$ cat src/rtl/mem_arbiter.sv
// Round-robin arbiter sharing one memory port among N_REQ cache requesters.
// One transaction in flight: IDLE -> ISSUE (until m_ready or timeout) -> DONE.
module mem_arbiter #(
    parameter int unsigned ADDR_WIDTH = 30,
    parameter int unsigned WORD_WIDTH = 32,
    parameter int unsigned N_REQ      = 2,
    parameter int unsigned TIMEOUT    = 255
) (
    input  logic                        clk,
    input  logic                        rst,
    input  logic [N_REQ-1:0]            rq_valid,
    input  logic [N_REQ-1:0]            rq_rw,
    input  logic [N_REQ*ADDR_WIDTH-1:0] rq_addr,
    input  logic [N_REQ*WORD_WIDTH-1:0] rq_wdata,
    output logic [N_REQ-1:0]            rq_done,
    output logic [WORD_WIDTH-1:0]       rq_rdata,
    output logic                        m_valid,
    output logic                        m_rw,
    output logic [ADDR_WIDTH-1:0]       m_addr,
    output logic [WORD_WIDTH-1:0]       m_wdata,
    input  logic                        m_ready,
    input  logic [WORD_WIDTH-1:0]       m_rdata,
    output logic [1:0]                  grant_id,
    output logic                        err
);

    localparam int unsigned GW = 2;
    localparam int unsigned CW = 8;
    localparam logic [GW-1:0] GRANT_RST = GW'(N_REQ - 1);
    localparam logic [CW-1:0] WAIT_LAST = CW'(TIMEOUT - 1);

    typedef enum logic [1:0] {
        S_IDLE  = 2'd0,
        S_ISSUE = 2'd1,
        S_DONE  = 2'd2
    } state_t;

    state_t                r_state;
    state_t                w_next;
    logic                  w_start;
    logic                  w_complete;
    logic                  w_expire;
    logic [GW-1:0]         r_grant;
    logic [GW-1:0]         w_winner;
    logic                  w_found;
    logic [3:0]            w_vld;
    logic [2:0]            w_sum;
    logic                  w_sel_rw;
    logic [ADDR_WIDTH-1:0] w_sel_addr;
    logic [WORD_WIDTH-1:0] w_sel_wdata;
    logic [CW-1:0]         r_wait;
    logic                  r_m_valid;
    logic                  r_m_rw;
    logic [ADDR_WIDTH-1:0] r_m_addr;
    logic [WORD_WIDTH-1:0] r_m_wdata;
    logic [N_REQ-1:0]      r_done;
    logic [WORD_WIDTH-1:0] r_rdata;
    logic                  r_err;

    // Zero-padding to four slots keeps indices >= N_REQ permanently invalid.
    assign w_vld = 4'(rq_valid);

    // Round-robin search starting just after the last grant.
    always_comb begin
        w_found  = 1'b0;
        w_winner = r_grant;
        w_sum    = '0;
        for (int unsigned k = 1; k <= N_REQ; k++) begin
            w_sum = 3'(r_grant) + 3'(k);
            if (w_sum >= 3'(N_REQ)) begin
                w_sum = w_sum - 3'(N_REQ);
            end
            if (!w_found && w_vld[w_sum[1:0]]) begin
                w_found  = 1'b1;
                w_winner = w_sum[1:0];
            end
        end
    end

    // Select the winner's request fields.
    always_comb begin
        w_sel_rw    = 1'b0;
        w_sel_addr  = '0;
        w_sel_wdata = '0;
        for (int unsigned i = 0; i < N_REQ; i++) begin
            if (w_winner == GW'(i)) begin
                w_sel_rw    = rq_rw[i];
                w_sel_addr  = rq_addr[i*ADDR_WIDTH +: ADDR_WIDTH];
                w_sel_wdata = rq_wdata[i*WORD_WIDTH +: WORD_WIDTH];
            end
        end
    end

    always_ff @(posedge clk or negedge rst) begin
        if (!rst) begin
            r_state <= S_IDLE;
        end else begin
            r_state <= w_next;
        end
    end

    // m_ready wins over expiry when both land in the same cycle.
    always_comb begin
        w_next     = r_state;
        w_start    = 1'b0;
        w_complete = 1'b0;
        w_expire   = 1'b0;
        case (r_state)
            S_IDLE: begin
                if (w_found) begin
                    w_next  = S_ISSUE;
                    w_start = 1'b1;
                end
            end
            S_ISSUE: begin
                if (m_ready) begin
                    w_complete = 1'b1;
                    w_next     = S_DONE;
                end else if (r_wait == WAIT_LAST) begin
                    w_expire = 1'b1;
                    w_next   = S_DONE;
                end
            end
            S_DONE:  w_next = S_IDLE;
            default: w_next = S_IDLE;
        endcase
    end

    always_ff @(posedge clk or negedge rst) begin
        if (!rst) begin
            r_grant   <= GRANT_RST;
            r_wait    <= '0;
            r_m_valid <= 1'b0;
            r_m_rw    <= 1'b0;
            r_m_addr  <= '0;
            r_m_wdata <= '0;
            r_done    <= '0;
            r_rdata   <= '0;
            r_err     <= 1'b0;
        end else begin
            r_done <= '0;
            if (w_start) begin
                r_grant   <= w_winner;
                r_wait    <= '0;
                r_m_valid <= 1'b1;
                r_m_rw    <= w_sel_rw;
                r_m_addr  <= w_sel_addr;
                r_m_wdata <= w_sel_wdata;
            end else if (r_state == S_ISSUE && !m_ready) begin
                r_wait <= r_wait + CW'(1);
            end
            if (w_complete || w_expire) begin
                r_m_valid <= 1'b0;
                r_done    <= N_REQ'(1) << r_grant;
                r_rdata   <= w_complete ? m_rdata : '0;
            end
            if (w_expire) begin
                r_err <= 1'b1;
            end
        end
    end

    assign m_valid  = r_m_valid;
    assign m_rw     = r_m_rw;
    assign m_addr   = r_m_addr;
    assign m_wdata  = r_m_wdata;
    assign rq_done  = r_done;
    assign rq_rdata = r_rdata;
    assign grant_id = r_grant;
    assign err      = r_err;

endmodule
$ cat config.mk
export PLATFORM = ihp-sg13g2
export DESIGN_NAME = mem_arbiter
export DESIGN_NICKNAME = d
export VERILOG_FILES = /design/src/rtl/mem_arbiter.sv
export SDC_FILE = /design/constraint.sdc
export NUM_CORES = 1
export LEC_CHECK = 0
export ABC_CLOCK_PERIOD_IN_PS = 1100
export BUFFER_PORTS_ARGS = -buffer_cell sg13g2_buf_2
export CAP_MARGIN = 10
export CORE_ASPECT_RATIO = 0.9
export CORE_MARGIN = 24
export CORE_UTILIZATION = 45
export DETAILED_ROUTE_END_ITERATION = 6
export GPL_ROUTABILITY_DRIVEN = 0
export MAX_ROUTING_LAYER = Metal4
export PLACE_DENSITY_LB_ADDON = 0.08
export REMOVE_ABC_BUFFERS = 1
export SYNTH_ARGS = -nofsm -noshare
export SYNTH_HDL_FRONTEND = slang
export SYNTH_SLANG_ARGS = --single-unit
$ cat constraint.sdc
create_clock -name clk -period 1.1 [get_ports clk]
set_clock_uncertainty 0.1 [all_clocks]
set_input_delay 0.055 -clock clk [delete_from_list [all_inputs] [get_ports clk]]
set_output_delay 0.055 -clock clk [all_outputs]
set_load 0.05 [all_outputs]
==> run summary, run 1 <==
run status: complete, but fails checks
failing checks: fanout limit, setup timing
tapcell count: 0
PD cells: 1213 nW/µm²
H-tree Lvls: 4
number of global-route vias before repair: 6747
initial antenna violation count: 0
post-synthesis sequential area ratio: 0.5376
Final Cycle Share: 1.053
endpoints failing setup: 51
internal power: 13.30 mW
CP max stage delay: 0.18 ns
final number of hold-violating endpoints: 0
Post-Syn Instances: 572
Worst setup EP type: register
net load switching power: 7.480 mW
Avg Inst Size Synth: 17.68 µm²
number of synthesized register bits: 111
overall power: 20.78 mW
Crit-path slowest cell: nor4_2
Final nets: 1266
I/O Pins: 264
Final HPWL DP: 24.29 mm
FILL cells: 740
die width: 206.0 µm
crit-path cells: or2_2 > nor4_2 > buf_8 > buf_8 > buf_16 > nand2_2 > nand3_1
Ys Warns: 1
Max clock buf depth: 2
remaining antenna violation count: 0
area of the multi-input gates: 3805 µm²
max cap viols: 0
CP dominant cell by count: buf_8
antenna diode count: 0
Residual DRC: 0
Max Clk Rate: 863.2 MHz
GRT overflow: 0
WP data arrival: 1.24 ns
CTS root buffer: buf_8
commonest cells after routing, fill and taps aside: 298 x buf_2, 159 x dlygate4sd3_1, 128 x nand3_1
Worst R2R Path Depth: 7
Clk Latency, worst-skew pair: 0.30 ns
synth unique cells: 27
WL per Instance: 33.71 µm
Final Util: 0.7968
DRT Pass-1 Iters: 5
critical path depth: 7
via density per instance: 6.030
Slew HR: 0.9044
sequential power share: 0.411
commonest non-fill, non-tap cell in the layout: buf_2
final worst setup slack: -0.05855 ns
final hold slack: 0.05765 ns
Vias: 6645
Worst Path Max Fanout: 8
# rows: 36
critical path required time: 1.18 ns
first-pass GRT wire length: 53.19 mm
final wirelength: 37.15 mm
RSZ-0062 raised after global routing: true
Max VDD drop: 20380 µV
number of buffers created by CTS: 17
area added between synthesis and finish: 69.27%
CP delay by family, top: simple AND/OR/NAND/NOR gates
DR iter-0 viols: 520
CTS tree: done
I/O Buffers: 263
worst-margin pin slew: 0.2397 ns
Clk pwr share: 0.160
DIE HEIGHT: 190.2 µm
DIE AREA: 39200 µm²
pre-CTS setup slack: -0.09496 ns
largest net degree at the start of global routing: 17
CTS Sinks: 111
GRT Util Overall: 0.1693
worst hold path class: in -> async
CP bufs+invs: 3
pins over their fanout limit: 1
worst r2r src: r_state[1]
Tmin final: 1.159 ns
register area: 5449 µm²
P_leak: 487.6 nW
share of layout cells above drive strength 1: 0.4138
Mapped Area: 10120 µm²
Reg clk slew, reported paths: 0.03 ns
pins over their slew limit: 0
worst reg2reg setup slack: -0.06 ns
Starting Density: 0.4707
Setup CP Type: reg -> reg
Gate power share: 0.429
core area: 21490 µm²
critical path startpoint category: register
net switching share of the total power: 0.3600
worst r2r dst: m_addr[5]
layer usage:
| metal | up-vias | track usage | wire length (µm) |
|---|---|---|---|
| Metal2 | 3193 | 0.3102 | 19500 |
| Metal3 | 344 | 0.1834 | 15450 |
| Metal1 | 3108 | - | - |
| Metal5 | - | - | 0 |
| Metal4 | 0 | 0.01053 | 2197 |
worst register-to-register path, delay by kind of cell, from the launching register on:
family                 cells  stage delay [ns]
buffers and inverters      3             0.31
DFF                        1             0.17
and+or+nand+nor            4             0.45
registers in the layout, summed over array words and instances, names as in the netlist:
name / flops
m_wdata: 32
rq_rdata: 32
m_addr: 30
r_wait: 8
grant_id: 2
r_state: 2
rq_done: 2
err: 1
m_rw: 1
m_valid: 1
area by class of cell:
type / instances / area share
clock inverter: 1 / 0.0003179
multi-input combinational: 401 / 0.2222
timing repair buffer: 561 / 0.4120
clock buffer: 17 / 0.04376
sequential: 111 / 0.3182
inverter: 11 / 0.003497
kinds of logic (layout without fill, tap and decap cells):
kind of cell    Yosys count  in the layout  synth area share
compound gates          102            102           0.09327
xor+xnor                  7              7           0.01004
flops                   111            111            0.5376
buf+inv                  60            590           0.09256
simple gates            292            292            0.2665
worst max-delay path by stage:
| stage | startpoint | to | slack (ns) |
|---|---|---|---|
| after floorplan | r_state[0] | m_wdata[0] | -2.73 |
| after global placement | r_state[1] | rq_rdata[11] | -0.03 |
| after detailed placement | r_state[1] | rq_rdata[2] | -0.09 |
| after CTS | r_state[0] | m_addr[14] | -0.08 |
| after global routing | r_state[1] | m_wdata[22] | -0.16 |
| final | r_state[1] | m_addr[5] | -0.06 |
repair_timing:
action                                  in CTS  in global routing
endpoints found under the setup margin      89                108
resized for setup                           26                 59
endpoints found under the hold margin      101                  1
hold buffers                               157                  2
pin swaps                                   18                 55
setup buffers                                9                 10
Yosys cell counts (all sizes together):
| cell | n | area, µm² |
|---|---|---|
| a21oi | 3 | 38.10 |
| nand3 | 128 | 1161 |
| a221oi | 1 | 14.52 |
| nor2 | 13 | 97.98 |
| nor2b | 1 | 9.072 |
| and2 | 2 | 18.14 |
| nor4 | 6 | 108.9 |
| a22oi | 1 | 10.85 |
| dfrbpq | 111 | 5438 |
| nor3 | 5 | 67.13 |
| xnor2 | 7 | 101.6 |
| inv | 11 | 59.88 |
| buf | 49 | 876.4 |
| nand2b | 2 | 18.14 |
| nand4 | 2 | 21.77 |
| o21ai | 97 | 880.0 |
| or2 | 4 | 36.29 |
| nand2 | 129 | 1158 |
metrics by stage:
step                      std cells  setup TNS, ns  instance area [µm²]
after floorplan                 523        -196.47                 9239
after global placement          909        -0.3098                13130
after detailed placement        909         -2.754                13130
after CTS                      1093         -3.205                16650
after global routing           1102         -9.290                17120
final                          1102         -1.266                17120
power by group through the flow:
stage	clock, mW	combinational, mW	sequential [mW]
final	3.32	8.92	8.54
after global routing	3.51	9.38	8.65
after CTS	3.36	8.42	8.47
after detailed placement	0	7.91	8.51
after global placement	0	7.82	8.46
after floorplan	0	2.08	11.1
(Power assumes the default switching activity.)
==> run 2: changes to the inputs <==
--- a/config.mk
+++ b/config.mk
@@ -9,7 +9,6 @@
 export BUFFER_PORTS_ARGS = -buffer_cell sg13g2_buf_2
 export CAP_MARGIN = 10
 export CORE_ASPECT_RATIO = 0.9
-export CORE_MARGIN = 24
 export CORE_UTILIZATION = 45
 export DETAILED_ROUTE_END_ITERATION = 6
 export GPL_ROUTABILITY_DRIVEN = 0
==> run 2 against run 1 <==
The run still ends with fanout limit, setup timing unresolved. Worst hold slack gained 0.038 ns. Global-route usage grew 0.21 points. Largest cell class unchanged. Sequential share of layout area grew 0.44 points. Count of clock-buffer cells in the layout is the same. Sequential power is essentially flat.
==> run summary, run 2 (synthesis gave the netlist of run 1 again) <==
final wirelength: 32.89 mm (was 37.15 mm)
share of layout cells above drive strength 1: 0.4038 (was 0.4138)
H-tree Lvls: 4 (unchanged)
RSZ-0062 raised after global routing: true (unchanged)
Setup CP Type: reg -> reg (unchanged)
DRT Pass-1 Iters: 4 (was 5)
endpoints failing setup: 53 (was 51)
P_leak: 520.3 nW (was 487.6 nW)
number of global-route vias before repair: 6539 (was 6747)
final number of hold-violating endpoints: 0 (unchanged)
DIE AREA: 34210 µm² (was 39200 µm²)
Final HPWL DP: 22.28 mm (was 24.29 mm)
Max Clk Rate: 874.8 MHz (was 863.2 MHz)
pins over their fanout limit: 1 (unchanged)
Final nets: 1256 (was 1266)
number of buffers created by CTS: 17 (unchanged)
area added between synthesis and finish: 66.74% (was 69.27%)
first-pass GRT wire length: 47.86 mm (was 53.19 mm)
WL per Instance: 30.12 µm (was 33.71 µm)
commonest cells after routing, fill and taps aside: 285 x buf_2, 160 x dlygate4sd3_1, 128 x nand3_1 (was 298 x buf_2, 159 x dlygate4sd3_1, 128 x nand3_1)
Clk Latency, worst-skew pair: 0.30 ns (about the same)
Reg clk slew, reported paths: 0.03 ns (about the same)
largest net degree at the start of global routing: 17 (unchanged)
DR iter-0 viols: 334 (was 520)
Final Cycle Share: 1.039 (was 1.053)
Worst setup EP type: register (unchanged)
worst hold path class: in -> reg (was in -> async)
run status: complete, but fails checks (unchanged)
critical path startpoint category: register (unchanged)
Residual DRC: 0 (unchanged)
GRT Util Overall: 0.1715 (was 0.1693)
tapcell count: 0 (unchanged)
# rows: 37 (was 36)
DIE HEIGHT: 177.2 µm (was 190.2 µm)
Slew HR: 0.9050 (was 0.9044)
commonest non-fill, non-tap cell in the layout: buf_2 (unchanged)
pins over their slew limit: 0 (unchanged)
core area: 22020 µm² (was 21490 µm²)
CTS root buffer: buf_8 (unchanged)
pre-CTS setup slack: -0.06323 ns (was -0.09496 ns)
total negative setup slack: -0.8302 ns (was -1.266 ns)
via density per instance: 5.761 (was 6.030)
Tmin final: 1.143 ns (was 1.159 ns)
Worst Path Max Fanout: 8 (unchanged)
final worst setup slack: -0.04311 ns (was -0.05855 ns)
I/O Pins: 264 (unchanged)
remaining antenna violation count: 0 (unchanged)
worst-margin pin slew: 0.2382 ns (was 0.2397 ns)
Final Util: 0.7660 (was 0.7968)
GRT overflow: 0 (unchanged)
Max VDD drop: 30630 µV (was 20380 µV)
Max clock buf depth: 2 (unchanged)
CTS tree: done (unchanged)
Starting Density: 0.4594 (was 0.4707)
initial antenna violation count: 0 (unchanged)
WP data arrival: 1.21 ns (was 1.24 ns)
I/O Buffers: 263 (unchanged)
die width: 193.0 µm (was 206.0 µm)
Vias: 6291 (was 6645)
critical path required time: 1.17 ns (was 1.18 ns)
overall power: 20.40 mW (was 20.78 mW)
final hold slack: 0.09544 ns (was 0.05765 ns)
PD cells: 1210 nW/µm² (was 1213 nW/µm²)
max cap viols: 0 (unchanged)
CTS Sinks: 111 (unchanged)
antenna diode count: 0 (unchanged)
failing checks: fanout limit, setup timing (unchanged)
## run 2: cell types whose count changed in the layout (fill, tap and decap cells not counted), sizes merged
cell         change
buf             -11
dlygate4sd3      +1
## run 2: layout make-up
class                      instances  area [µm²]
timing repair buffer             551        6819
sequential                       111        5441
fill                             843        5153
multi-input combinational        401        3792
clock buffer                      17       749.3
inverter                          11       59.88
clock inverter                     1       5.443
## run 2: metal layers
metal   vias to the layer above  wire (µm)  GRT usage
Metal5                        -          0          -
Metal4                        0       1934    0.01352
Metal3                      263      13330     0.1797
Metal2                     2939      17630     0.3189
Metal1                     3089          -          -
## run 2: critical path, stage by stage (launching register included)
cell and delay [ns]:
dfrbpq_1 0.17, or2_2 0.17, nor4_2 0.17, buf_2 0.14, buf_16 0.09, buf_16 0.08
nand2_2 0.05, nand3_1 0.05
## run 2: final timing paths
| check | from | end | slack, ns | cells after the start |
|---|---|---|---|---|
| worst min register to register | grant_id[0] | rq_done[1] | 0.17 | 1 |
| worst min-delay path | rq_valid[0] | m_addr[24] | 0.1 | 6 |
| worst max register to register | r_state[0] | m_addr[21] | -0.04 | 7 |
| min in group asynchronous | rst | m_addr[3] | 0.30 | 2 |
| worst max-delay path | r_state[0] | m_addr[21] | -0.04 | 7 |
| max in group asynchronous | rst | m_wdata[6] | 0.22 | 4 |
## run 2: stage by stage
stage          instance area [µm²]  instances
2_1_floorplan                 9239        523
5_1_grt                      16870       1092
6_report                     16870       1092
4_1_cts                      16540       1077
3_3_place_gp                 12910        896
3_5_place_dp                 12910        896
## run 2: timing repair
action                                 in CTS  in global routing
hold buffers                              158                  2
pin swaps                                  45                 18
setup buffers                               5                 14
resized for setup                          27                 40
setup endpoints to repair                  81                100
endpoints found under the hold margin     101                  1
## run 2: report_power, final
part	total (mW)	switching, mW	internal [mW]
registers	8.54	0.650	7.89
clock network	3.29	1.11	2.18
logic	8.57	5.45	3.12
==> run 3: changes to the inputs <==
--- a/config.mk
+++ b/config.mk
@@ -8,8 +8,10 @@
 export ABC_CLOCK_PERIOD_IN_PS = 1100
 export BUFFER_PORTS_ARGS = -buffer_cell sg13g2_buf_2
 export CAP_MARGIN = 10
+export CELL_PAD_IN_SITES_DETAIL_PLACEMENT = 1
+export CELL_PAD_IN_SITES_GLOBAL_PLACEMENT = 1
 export CORE_ASPECT_RATIO = 0.9
-export CORE_UTILIZATION = 45
+export CORE_UTILIZATION = 38
 export DETAILED_ROUTE_END_ITERATION = 6
 export GPL_ROUTABILITY_DRIVEN = 0
 export MAX_ROUTING_LAYER = Metal4
==> run 3 against run 2 <==
The run still ends with fanout limit, setup timing unresolved. Power up 5.0%. Non-clock buffer count rose by 27. Die area is 15% higher. Via count up 6.0%. Combinational power up 10%. First-iteration DRC count is 32% higher. Count of clock-buffer cells in the layout unchanged. Critical path type unchanged. Largest power group unchanged. Sequential share of layout area shrank 1.2 points. Cell area rose by 4.0%. Global-route usage grew 0.21 points.
==> run summary, run 3 (synthesis gave the netlist of run 1 again) <==
Final HPWL DP: 24.53 mm (was 22.28 mm)
DIE HEIGHT: 189.8 µm (was 177.2 µm)
final number of hold-violating endpoints: 0 (unchanged)
Max clock buf depth: 2 (unchanged)
CP bufs+invs: 3 (unchanged)
area added between synthesis and finish: 73.35% (was 66.74%)
Max Clk Rate: 834.2 MHz (was 874.8 MHz)
failing checks: fanout limit, setup timing (unchanged)
WP data arrival: 1.25 ns (was 1.21 ns)
final instance area: 17530 µm² (was 16870 µm²)
die width: 207.0 µm (was 193.0 µm)
GRT overflow: 0 (unchanged)
largest net degree at the start of global routing: 17 (unchanged)
Final Util: 0.6768 (was 0.7660)
DRT Metal2 WL: 22.05 mm (was 17.63 mm)
DR WL Metal3: 16.36 mm (was 13.33 mm)
initial antenna violation count: 0 (unchanged)
number of buffers created by CTS: 17 (unchanged)
CTS Sinks: 111 (unchanged)
PD cells: 1221 nW/µm² (was 1210 nW/µm²)
WL per Instance: 35.90 µm (was 30.12 µm)
RSZ-0062 raised after global routing: true (unchanged)
Reg clk slew, reported paths: 0.03 ns (about the same)
final worst setup slack: -0.09871 ns (was -0.04311 ns)
endpoints failing setup: 62 (was 53)
H-tree Lvls: 4 (unchanged)
CTS root buffer: buf_8 (unchanged)
commonest cells after routing, fill and taps aside: 296 x buf_2, 160 x dlygate4sd3_1, 128 x nand3_1 (was 285 x buf_2, 160 x dlygate4sd3_1, 128 x nand3_1)
CP max stage delay: 0.18 ns (was 0.17 ns)
DR iter-0 viols: 440 (was 334)
Final nets: 1283 (was 1256)
CTS tree: done (unchanged)
worst hold path class: in -> reg (unchanged)
crit-path cells: or2_2 > buf_4 > buf_4 > buf_2 > o21ai_1 > nand3_1 (was or2_2 > nor4_2 > buf_2 > buf_16 > buf_16 > nand2_2 > nand3_1)
via density per instance: 5.961 (was 5.761)
worst r2r src: r_state[0] (unchanged)
run status: complete, but fails checks (unchanged)
CP delay by family, top: simple AND/OR/NAND/NOR gates (unchanged)
share of layout cells above drive strength 1: 0.4290 (was 0.4038)
Clk Latency, worst-skew pair: 0.30 ns (about the same)
Vias: 6670 (was 6291)
commonest non-fill, non-tap cell in the layout: buf_2 (unchanged)
tapcell count: 0 (unchanged)
Starting Density: 0.3904 (was 0.4594)
antenna diode count: 0 (unchanged)
CP dominant cell by count: buf_4 (was buf_16)
Final Cycle Share: 1.090 (was 1.039)
Tmin final: 1.199 ns (was 1.143 ns)
pins over their slew limit: 0 (unchanged)
GRT Util Overall: 0.1736 (was 0.1715)
area of the multi-input gates: 3852 µm² (was 3792 µm²)
final wirelength: 40.17 mm (was 32.89 mm)
Setup CP Type: reg -> reg (unchanged)
max cap viols: 0 (unchanged)
pins over their fanout limit: 1 (unchanged)
routed length on Metal4: 1.762 mm (was 1.934 mm)
core area: 25910 µm² (was 22020 µm²)
DRT Pass-1 Iters: 4 (unchanged)
critical path required time: 1.15 ns (was 1.17 ns)
remaining antenna violation count: 0 (unchanged)
crit path from: r_state[0] (unchanged)
DIE AREA: 39280 µm² (was 34210 µm²)
FILL cells: 1565 (was 843)
I/O Pins: 264 (unchanged)
Worst setup EP type: register (unchanged)
top sig layer: Metal4 (unchanged)
Crit-path slowest cell: dfrbpq_1 (unchanged)
# rows: 40 (was 37)
Slew HR: 0.9224 (was 0.9050)
Worst Path Max Fanout: 6 (was 8)
P_leak: 600.8 nW (was 520.3 nW)
first-pass GRT wire length: 55.68 mm (was 47.86 mm)
Residual DRC: 0 (unchanged)
Max VDD drop: 11990 µV (was 30630 µV)
register area: 5441 µm² (unchanged)
I/O Buffers: 263 (unchanged)
hold path startpoint: rq_valid[1] (was rq_valid[0])
number of global-route vias before repair: 7154 (was 6539)
worst-margin pin slew: 0.1947 ns (was 0.2382 ns)
critical path startpoint category: register (unchanged)
Area after DPL: 13230 µm² (was 12910 µm²)
run 3: cell count changes in the layout (fill, tap and decap cells not counted), sizes merged:
| cell | previous run | this run |
|---|---|---|
| buf | 408 | 435 |
run 3: repair_timing:
action                                 in CTS  in global routing
setup endpoints to repair                  79                110
hold buffers                              160                  0
cloned                                      0                  0
endpoints found under the hold margin      99                  0
gates resized for setup                    32                 59
setup buffers                              12                 20
pin swaps                                  38                 53
run 3: report_power, final:
group / internal [mW] / total [mW] / switching (mW)
sequential: 7.89 / 8.65 / 0.754
clock: 2.18 / 3.34 / 1.16
combinational: 3.56 / 9.43 / 5.87
run 3: stage by stage:
stage	hold slack, ns	setup WS [ns]	power, mW	setup TNS (ns)	cells
2_1_floorplan	0.04212	-2.733	13.14	-196.47	523
3_3_place_gp	0.1182	-0.1050	16.35	-3.052	911
3_5_place_dp	0.1220	-0.1280	16.52	-4.025	911
4_1_cts	0.05814	-0.07389	20.58	-2.436	1101
5_1_grt	0.1103	-0.1843	22.24	-7.921	1119
6_report	0.1034	-0.09871	21.42	-2.423	1119
run 3: path summary, 6_finish.rpt:
path | to | slack [ns] | cells after the start
max in group asynchronous | rq_rdata[20] | 0.20 | 4
hold reg to reg | rq_rdata[20] | 0.19 | 2
hold / removal | m_addr[23] | 0.10 | 6
setup reg to reg | m_rw | -0.1 | 6
setup / recovery | m_rw | -0.1 | 6
min in group asynchronous | m_addr[6] | 0.28 | 2
run 3: final cells by class:
cell class | instances | share of cell area
Clock buffer | 17 | 0.04274
Sequential cell | 111 | 0.3103
Timing Repair Buffer | 578 | 0.4235
Clock inverter | 1 | 0.0003104
Inverter | 11 | 0.003415
Multi-Input combinational cell | 401 | 0.2197
run 3: per-layer routing:
metal   GRT usage  vias to the layer above
Metal1          -                     3146
Metal2     0.3224                     3305
Metal3     0.1868                      219
Metal4   0.008149                        0
Metal5          -                        -
run 3: worst min-delay path, delay by kind of cell:
family                 cells  cell delay [ns]
buffers and inverters      3             0.21
AND/OR/NAND/NOR            3             0.19
